`config.mk`:
```
export PLATFORM = ihp-sg13g2
export DESIGN_NAME = axi4_lite_master
export DESIGN_NICKNAME = d
export VERILOG_FILES = /design/src/rtl/axi4_lite_master.sv
export SDC_FILE = /design/constraint.sdc
export NUM_CORES = 1
export LEC_CHECK = 0
export ABC_AREA = 1
export BUFFER_PORTS_ARGS = -buffer_cell sg13g2_buf_4
export CAP_MARGIN = 5
export CELL_PAD_IN_SITES_DETAIL_PLACEMENT = 2
export CELL_PAD_IN_SITES_GLOBAL_PLACEMENT = 2
export CORE_ASPECT_RATIO = 1.2
export CORE_MARGIN = 22
export CORE_UTILIZATION = 33
export DETAILED_ROUTE_END_ITERATION = 8
export PLACE_DENSITY_LB_ADDON = 0.1
export SLEW_MARGIN = 40
export SYNTH_ARGS = -nofsm -noshare
export SYNTH_HDL_FRONTEND = slang
export SYNTH_SLANG_ARGS = --single-unit
```
`constraint.sdc`:
```
create_clock -name iCLK -period 1.7 [get_ports iCLK]
set_input_delay 0.255 -clock iCLK [delete_from_list [all_inputs] [get_ports iCLK]]
set_output_delay 0.255 -clock iCLK [all_outputs]
set_load 0.02 [all_outputs]
```
`src/rtl/axi4_lite_master.sv`:
```
// AXI4-Lite initiator: turns single-cycle user write/read commands into
// complete bus transactions. The write and read engines are independent,
// so one write and one read can be in flight at the same time.
// DATA_WIDTH is expected to be 32 or 64; the strobe is one bit per byte.
module axi4_lite_master #(
  parameter int ADDR_WIDTH = 32,
  parameter int DATA_WIDTH = 32
) (
  input  logic                      iCLK,
  input  logic                      iRST,
  // write address channel
  output logic                      m_AWVALID,
  output logic [2:0]                m_AWPROT,
  output logic [ADDR_WIDTH-1:0]     m_AWADDR,
  input  logic                      m_AWREADY,
  // write data channel
  output logic                      m_WVALID,
  output logic [DATA_WIDTH-1:0]     m_WDATA,
  output logic [DATA_WIDTH/8-1:0]   m_WSTRB,
  input  logic                      m_WREADY,
  // write response channel
  input  logic                      m_BVALID,
  input  logic [1:0]                m_BRESP,
  output logic                      m_BREADY,
  // read address channel
  output logic                      m_ARVALID,
  output logic [2:0]                m_ARPROT,
  output logic [ADDR_WIDTH-1:0]     m_ARADDR,
  input  logic                      m_ARREADY,
  // read data channel
  input  logic                      m_RVALID,
  input  logic [DATA_WIDTH-1:0]     m_RDATA,
  input  logic [1:0]                m_RRESP,
  output logic                      m_RREADY,
  // user write command and status
  input  logic                      write_start,
  input  logic [ADDR_WIDTH-1:0]     write_addr,
  input  logic [DATA_WIDTH-1:0]     write_data,
  input  logic [DATA_WIDTH/8-1:0]   write_strb,
  output logic                      write_busy,
  output logic                      write_done,
  output logic [1:0]                write_resp,
  // user read command and status
  input  logic                      read_start,
  input  logic [ADDR_WIDTH-1:0]     read_addr,
  output logic                      read_busy,
  output logic                      read_done,
  output logic [DATA_WIDTH-1:0]     read_data,
  output logic [1:0]                read_resp
);

  typedef enum logic [1:0] {W_IDLE, W_ADDR, W_RESP, W_DONE} w_state_t;
  typedef enum logic [1:0] {R_IDLE, R_ADDR, R_DATA, R_DONE} r_state_t;

  w_state_t                  w_state_q, w_state_d;
  logic                      awvalid_q, awvalid_d;
  logic [ADDR_WIDTH-1:0]     awaddr_q, awaddr_d;
  logic                      wvalid_q, wvalid_d;
  logic [DATA_WIDTH-1:0]     wdata_q, wdata_d;
  logic [DATA_WIDTH/8-1:0]   wstrb_q, wstrb_d;
  logic                      bready_q, bready_d;
  logic                      aw_done_q, aw_done_d;
  logic                      w_done_q, w_done_d;
  logic                      wbusy_q, wbusy_d;
  logic                      wdone_q, wdone_d;
  logic [1:0]                wresp_q, wresp_d;

  r_state_t                  r_state_q, r_state_d;
  logic                      arvalid_q, arvalid_d;
  logic [ADDR_WIDTH-1:0]     araddr_q, araddr_d;
  logic                      rready_q, rready_d;
  logic                      rbusy_q, rbusy_d;
  logic                      rdone_q, rdone_d;
  logic [DATA_WIDTH-1:0]     rdata_q, rdata_d;
  logic [1:0]                rresp_q, rresp_d;

  assign m_AWPROT   = 3'b000;
  assign m_ARPROT   = 3'b000;
  assign m_AWVALID  = awvalid_q;
  assign m_AWADDR   = awaddr_q;
  assign m_WVALID   = wvalid_q;
  assign m_WDATA    = wdata_q;
  assign m_WSTRB    = wstrb_q;
  assign m_BREADY   = bready_q;
  assign m_ARVALID  = arvalid_q;
  assign m_ARADDR   = araddr_q;
  assign m_RREADY   = rready_q;
  assign write_busy = wbusy_q;
  assign write_done = wdone_q;
  assign write_resp = wresp_q;
  assign read_busy  = rbusy_q;
  assign read_done  = rdone_q;
  assign read_data  = rdata_q;
  assign read_resp  = rresp_q;

  // Write engine next state: AW and W complete independently, B follows both.
  always_comb begin
    w_state_d = w_state_q;
    awvalid_d = awvalid_q;
    awaddr_d  = awaddr_q;
    wvalid_d  = wvalid_q;
    wdata_d   = wdata_q;
    wstrb_d   = wstrb_q;
    bready_d  = bready_q;
    aw_done_d = aw_done_q;
    w_done_d  = w_done_q;
    wbusy_d   = wbusy_q;
    wdone_d   = 1'b0;
    wresp_d   = wresp_q;
    case (w_state_q)
      W_IDLE: begin
        if (write_start) begin
          awaddr_d  = write_addr;
          wdata_d   = write_data;
          wstrb_d   = write_strb;
          awvalid_d = 1'b1;
          wvalid_d  = 1'b1;
          aw_done_d = 1'b0;
          w_done_d  = 1'b0;
          wbusy_d   = 1'b1;
          w_state_d = W_ADDR;
        end
      end
      W_ADDR: begin
        if (awvalid_q && m_AWREADY) begin
          awvalid_d = 1'b0;
          aw_done_d = 1'b1;
        end
        if (wvalid_q && m_WREADY) begin
          wvalid_d = 1'b0;
          w_done_d = 1'b1;
        end
        if (aw_done_d && w_done_d) begin
          aw_done_d = 1'b0;
          w_done_d  = 1'b0;
          bready_d  = 1'b1;
          w_state_d = W_RESP;
        end
      end
      W_RESP: begin
        if (m_BVALID && bready_q) begin
          wresp_d   = m_BRESP;
          bready_d  = 1'b0;
          w_state_d = W_DONE;
        end
      end
      W_DONE: begin
        wdone_d   = 1'b1;
        wbusy_d   = 1'b0;
        w_state_d = W_IDLE;
      end
      default: w_state_d = W_IDLE;
    endcase
  end

  // Write engine registers; reset abandons any transaction in progress.
  always_ff @(posedge iCLK or negedge iRST) begin
    if (!iRST) begin
      w_state_q <= W_IDLE;
      awvalid_q <= 1'b0;
      awaddr_q  <= '0;
      wvalid_q  <= 1'b0;
      wdata_q   <= '0;
      wstrb_q   <= '0;
      bready_q  <= 1'b0;
      aw_done_q <= 1'b0;
      w_done_q  <= 1'b0;
      wbusy_q   <= 1'b0;
      wdone_q   <= 1'b0;
      wresp_q   <= 2'b00;
    end else begin
      w_state_q <= w_state_d;
      awvalid_q <= awvalid_d;
      awaddr_q  <= awaddr_d;
      wvalid_q  <= wvalid_d;
      wdata_q   <= wdata_d;
      wstrb_q   <= wstrb_d;
      bready_q  <= bready_d;
      aw_done_q <= aw_done_d;
      w_done_q  <= w_done_d;
      wbusy_q   <= wbusy_d;
      wdone_q   <= wdone_d;
      wresp_q   <= wresp_d;
    end
  end

  // Read engine next state: AR handshake, then wait for R.
  always_comb begin
    r_state_d = r_state_q;
    arvalid_d = arvalid_q;
    araddr_d  = araddr_q;
    rready_d  = rready_q;
    rbusy_d   = rbusy_q;
    rdone_d   = 1'b0;
    rdata_d   = rdata_q;
    rresp_d   = rresp_q;
    case (r_state_q)
      R_IDLE: begin
        if (read_start) begin
          araddr_d  = read_addr;
          arvalid_d = 1'b1;
          rbusy_d   = 1'b1;
          r_state_d = R_ADDR;
        end
      end
      R_ADDR: begin
        if (arvalid_q && m_ARREADY) begin
          arvalid_d = 1'b0;
          rready_d  = 1'b1;
          r_state_d = R_DATA;
        end
      end
      R_DATA: begin
        if (m_RVALID && rready_q) begin
          rdata_d   = m_RDATA;
          rresp_d   = m_RRESP;
          rready_d  = 1'b0;
          r_state_d = R_DONE;
        end
      end
      R_DONE: begin
        rdone_d   = 1'b1;
        rbusy_d   = 1'b0;
        r_state_d = R_IDLE;
      end
      default: r_state_d = R_IDLE;
    endcase
  end

  // Read engine registers; reset abandons any transaction in progress.
  always_ff @(posedge iCLK or negedge iRST) begin
    if (!iRST) begin
      r_state_q <= R_IDLE;
      arvalid_q <= 1'b0;
      araddr_q  <= '0;
      rready_q  <= 1'b0;
      rbusy_q   <= 1'b0;
      rdone_q   <= 1'b0;
      rdata_q   <= '0;
      rresp_q   <= 2'b00;
    end else begin
      r_state_q <= r_state_d;
      arvalid_q <= arvalid_d;
      araddr_q  <= araddr_d;
      rready_q  <= rready_d;
      rbusy_q   <= rbusy_d;
      rdone_q   <= rdone_d;
      rdata_q   <= rdata_d;
      rresp_q   <= rresp_d;
    end
  end

endmodule

```
# Word level (Yosys, flattened, before mapping)
# Index checks and enable logic that the tools add are counted.
# classes
mux	35
reduce_logical	28
eq_ne	14
# op_table
cell	count
3-bit AND reduction	7
1-bit 2-to-1 mux	18
1-bit case mux with 2 select lines	9
2-bit != test, second input constant	8
2-bit case mux with 4 select lines	2
2-bit AND reduction	7
2-bit 2-to-1 mux	6
2-bit nonzero test	6
2-bit equality test, second input constant	4
1-bit logical AND	6
2-bit by 1-bit equality test with 1-bit output, second input constant	2
2-bit zero test	2
# totals
elab_cells	97
ff_bits	151
inputBits	145
output_inout_bits	151

# Longest topological paths before layout
# Gate-level depths: netlist of the first run.
# logic_depth
depth_word	6
depth_mapped	7

# Worst setup path before layout of the first run
# No wires, ideal clock.
# synth_path
path_type	in2reg
from	in write_start
to	reg awaddr_q[0] (netlist: m_AWADDR[0])
arrival_ns	0.690
setup_slack_ns	0.889
setup_ns	0.122
stages	5
cell_sequence	inv_1 -> nor3_2 -> buf_8 -> buf_4 -> o21ai_1
# synth_between
elab_chain_len	1
# synth_rtl
element	line_no	source
start, declared	36	input logic write_start,
2-bit AND reduction (no line)	--	
end signal, assigned	174	awaddr_q <= awaddr_d;
end, declared	57	logic [ADDR_WIDTH-1:0] awaddr_q, awaddr_d;
# No other way between the ends.
# A chain may end at the register's enable or synchronous reset.

# Worst setup path after layout of the first run
# layout_path
from	reg r_state_q[0]
to	reg rdata_q[23] (netlist: read_data[23])
# layout_between
elab_chain_len	2
# layout_rtl
element	line_no	source
start, declared	68	r_state_t r_state_q, r_state_d;
start signal, assigned	242	r_state_q <= r_state_d;
2-bit equality test	197	case (r_state_q)
2-bit AND reduction (no line)	--	
end signal, assigned	248	rdata_q <= rdata_d;
end, declared	74	logic [DATA_WIDTH-1:0] rdata_q, rdata_d;
# No other way between the ends.

==> out/metrics.cfg, run 1 <==
[run_status]
status=complete, but fails checks
failed_checks=max-fanout violations

[sta]
setup_viol=0
clock_skew_ns=0.00434
worst_slew_pin_slew_ns=0.252
hold_slack_ns=0.0477
fin_crit_sh_pct=68.0
drv_slew=0
drv_fanout=1
slew_headroom_pct=89.9
max_freq_ghz=0.865
min_period_ns=1.16
rsz0062_at_grt=false
finalHoldViolCount=0
tns_ns=0

[floorplanning]
row_count=53
core_um2=34000
start_util_pct=33.7
tapCellCount=0
io_pins=296
die_area_um2=53100
die_w_um=214
fp.dieH_um=248

[grt]
grt_first_pass_wirelength_um=49800
grt_start_max_net_pins=17
grt_pass1_vias=6269
gr-total-overflow=0
antenna_found_initial=0
grt_use_total_pct=8.65

[drt]
wl_per_cell_um=32.5
drcViolationCount=0
drt_wl_total_um=34200
drtAntennaViolNets=0
viasPerCell=5.20
dr.pass1.iters=4
metal4_length_um=224
drt_iter0_drc=219
wl_metal2_um=18700
num_vias=5472
wl_metal3_um=15200

[clock_tree]
postCtsSetupBuffers=0
clkTransAtPathRegs_ns=0.03
ctsHoldBuffers=0
clkLatencyLatePin_ns=0.37
cts_buffers=49
clk_path_buf_depth=3
cts_resized=0
cts_tree=done
clock_sinks=151
cts_max_level=5
cts-root-buf=buf_8

[synth]
syn_avg_cell_area_um2=17.4
synth_seq_area_share_pct=64.5
yosysUniqueCellTypes=16
yosys.area.top_type=dfrbpq_1
synth_seq_cells=151
synthCells=658
netlist_top_cells_area=dfrbpq_1 (65%), o21ai_1 (11%), nand2_1 (10%)
synth_top_area_share_pct=64.5
yosys_warnings=1
synth_area_um2=11500

[critical_path]
worstSetupEndpointType=flop
r2r-start=r_state_q[0]
critPathArrivalTime_ns=1.39
crit_path_start_kind=flop
cp.required_ns=1.94
r2r-end=read_data[23]
crit_path_max_fanout=8
crit_type=reg -> reg
ff2ff_setup_slack_ns=0.54
r2r_cells=8

[placed_design]
place_congestion=0.587
dp_hpwl_um=28300
io_buffers=289
post-place-cells=994

[pwr]
power_density_nw_per_um2=978
irDropWorstVdd_v=0.0228
power_uw=16800
leakage_uw=1.18

[final_layout]
layout_commonest_cell=buf_4
final_core_util_pct=50.6
drive_gt1_share_pct=33.3
most-common-layout-cells=buf_4 (289), nand2_1 (161), inv_1 (159)
finalNetCount=1190
n_antenna_cell=0
area.growth.synth_to_final_pct=50.3
instances_no_fill=1052

[hold_path]
hold_path.class=in -> reg
hold_path_startpoint=write_addr[27]
whs_endpoint=m_AWADDR[27]
hold_depth=3

[run]
cap_violations=0

[worst max-delay path, stage by stage, from the launching register on]
cell      delay [ns]
dfrbpq_1        0.17
inv_1           0.06
nand2_1         0.09
nor2_1          0.09
buf_1           0.16
buf_2           0.15
buf_1           0.18
nand2_1         0.09
o21ai_1         0.05
[Yosys cell counts, drive strengths merged]
| master | instances |
|---|---|
| nand3b | 2 |
| tielo | 1 |
| a21oi | 3 |
| nand2 | 161 |
| buf | 37 |
| nor2 | 5 |
| dfrbpq | 151 |
| nand3 | 3 |
| o21ai | 142 |
| nand2b | 2 |
| nor3 | 1 |
| inv | 150 |
[routing by layer]
layer | part of all wire [%] | vias to the layer above | global-route usage (%)
Metal1 | - | 2892 | -
Metal2 | 55 | 2554 | 21.9
Metal3 | 45 | 26 | 13.4
Metal4 | 0.66 | 0 | 0.167
Metal5 | 0 | - | 0
[metrics by stage]
stage	cell area [um^2]	setup slack (ns)
floorplan	11500	0.889
global placement	15700	0.548
detailed placement	15700	0.498
CTS	17200	0.548
global route	17200	0.423
finish	17200	0.544
[power breakdown]
part	internal, uW	switching (uW)
registers	7140	650
clock network	2800	1250
logic	2310	2700
[area by class of cell]
cell class / instances / area [um^2]
fillers: 2123 / 16800
flip-flops and latches: 151 / 7400
repair buffers: 368 / 4800
multi-input cells: 319 / 2610
clock buffers: 49 / 1500
inverters: 150 / 816
clock inverters: 9 / 49.0
tie cells: 6 / 43.5
[registers in the layout, indices dropped and copies added (netlist names), 2 cells and up]
signal	cells
m_WDATA	32
read_resp	2
read_data	32
w_state_q	2
write_resp	2
m_WSTRB	4
r_state_q	2
m_AWADDR	32
m_ARADDR	32
[worst max-delay path by stage]
stage | start | endpoint
detailed placement | m_RVALID | read_data[23]
floorplan | write_start | m_AWADDR[0]
global placement | write_start | m_WDATA[1]
finish | r_state_q[0] | read_data[23]
CTS | r_state_q[0] | read_data[23]
global route | r_state_q[0] | read_data[17]
[logic make-up after synthesis]
logic type,synth area share [%]
DFF,64.5
AOI/OAI and AO/OA,11.5
and+or+nand+nor,11.3
buffers and inverters,12.6
other,0.0633
(Power assumes the default switching activity.)
==> run 2: changes to the inputs <==
CORE_UTILIZATION = 30   (was 33)
clock period = 1.2 ns   (was 1.7 ns; I/O delays follow)
==> out/metrics.cfg, run 2 (same netlist as run 1, synthesis figures left out) <==
[run_status]
status=complete, but fails checks
failed_checks=max-fanout violations

[grt]
grt_pass1_vias=6989
grt_start_max_net_pins=17
gr-total-overflow=0
grt_use_total_pct=9.22
antenna_found_initial=0
grt_first_pass_wirelength_um=57700

[clock_tree]
clkLatencyLatePin_ns=0.37
clkTransAtPathRegs_ns=0.03
cts_buffers=49
postCtsSetupBuffers=0
clock_sinks=151
cts-root-buf=buf_8
cts_max_level=5
clk_path_buf_depth=3
cts_tree=done

[sta]
max_freq_ghz=0.921
fin_crit_sh_pct=90.5
finalHoldViolCount=0
clock_skew_ns=0.00562
drv_fanout=1
tns_ns=0
min_period_ns=1.09
setup_viol=0
slew_headroom_pct=89.7
worst_slew_pin_slew_ns=0.258
rsz0062_at_grt=false
drv_slew=0

[hold_path]
hold_depth=3
hold_path.class=in -> reg
whs_endpoint=m_WDATA[19]
hold_path_startpoint=write_data[19]

[critical_path]
crit_chain=nor3_2 -> buf_8 -> buf_2 -> buf_1 -> nand2_1 -> o21ai_1
r2r-end=m_AWADDR[10]
crit_buf_inv=3
critPathArrivalTime_ns=1.32
r2r-start=w_state_q[1]
ff2ff_setup_slack_ns=0.11
worstSetupEndpointType=flop
crit_type=reg -> reg
slowest_stage=dfrbpq_1
crit_path_start_kind=flop
crit_family=buffers and inverters
r2r_cells=6
crit_path_max_fanout=8
crit_path_max_incr_delay_ns=0.21
cp.required_ns=1.43

[final_layout]
final_core_util_pct=51.9
drive_gt1_share_pct=30.1
most-common-layout-cells=buf_4 (291), nand2_1 (161), inv_1 (159)
area.growth.synth_to_final_pct=70.8
instances_no_fill=1199
layout_commonest_cell=buf_4
multi_input_area_um2=2610
finalNetCount=1337
nFillCells=2267
n_antenna_cell=0
seq_area_um2=7400

[pwr]
irDropWorstVdd_v=0.0241
power_density_nw_per_um2=1250
leakage_uw=1.31

[floorplanning]
die_w_um=222
io_pins=296
fp.dieH_um=258
tapCellCount=0
die_area_um2=57400
start_util_pct=30.4
core_um2=37700
row_count=56

[drt]
drcViolationCount=0
drt_wl_total_um=39800
dr.pass1.iters=4
drtAntennaViolNets=0
wl_per_cell_um=33.2
viasPerCell=5.13
num_vias=6146
drt_iter0_drc=251

[placed_design]
io_buffers=289
dp_hpwl_um=29600
place_congestion=0.597
post-place-cells=1007

[run]
cap_violations=0

run 2: cell types whose count changed in the layout (fill, tap and decap cells not counted), sizes merged:
cell and change:
buf +13, dlygate4sd3 +134
run 2: area by class of cell:
cell class / instances / area share, %
inverters: 150 / 4.17
flip-flops and latches: 151 / 37.8
multi-input cells: 319 / 13.3
tie cells: 6 / 0.222
clock inverters: 9 / 0.250
repair buffers: 515 / 36.6
clock buffers: 49 / 7.68
run 2: metal layers:
| layer | up-vias | routed length [um] | track usage, % | share of wire (%) |
|---|---|---|---|---|
| Metal5 | - | 7 | 0 | 0.018 |
| Metal4 | 4 | 262 | 0.0388 | 0.66 |
| Metal3 | 47 | 16500 | 13.4 | 41 |
| Metal2 | 2912 | 23000 | 24.7 | 58 |
| Metal1 | 3183 | - | - | - |
run 2: through the flow:
stage / cell area (um^2) / total power, uW / hold WS, ns / worst slack (ns)
CTS: 19600 / 24500 / 0.00151 / 0.150
global placement: 15800 / 18100 / 0.275 / 0.190
detailed placement: 15800 / 18400 / 0.283 / 0.107
global route: 19600 / 25600 / 0.00626 / 0.0215
floorplan: 11500 / 14200 / 0.262 / 0.414
finish: 19600 / 24500 / 0.0273 / 0.114
run 2: report_power, final:
part           total, uW  switching, uW  internal (uW)
registers          11100            989          10100
clock network       5730           1760           3970
logic               7630           4050           3580
total              24500           6800          17700
run 2: repair_timing:
item                       4_1_cts  5_1_grt
hold endpoints to repair       134        0
setup endpoints to repair        0        0
gates resized for setup          0        0
hold buffers                   134        0
run 2: worst max path at each step:
stage	from	endpoint	slack (ns)	depth (start not counted)
2_1_floorplan	m_RREADY	read_data[27]	0.41	6
3_3_place_gp	write_start	m_AWADDR[5]	0.19	8
3_5_place_dp	write_start	m_WDATA[16]	0.11	9
4_1_cts	r_state_q[0]	read_data[23]	0.15	8
5_1_grt	r_state_q[0]	read_data[22]	0.02	7
6_report	w_state_q[1]	m_AWADDR[10]	0.11	6
run 2: tightest hold or removal path, delay by kind of cell:
family | cells | cell delay [ns]
buffers and inverters | 1 | 0.06
AO/OA/AOI/OAI | 1 | 0.06
AND/OR/NAND/NOR | 1 | 0.05
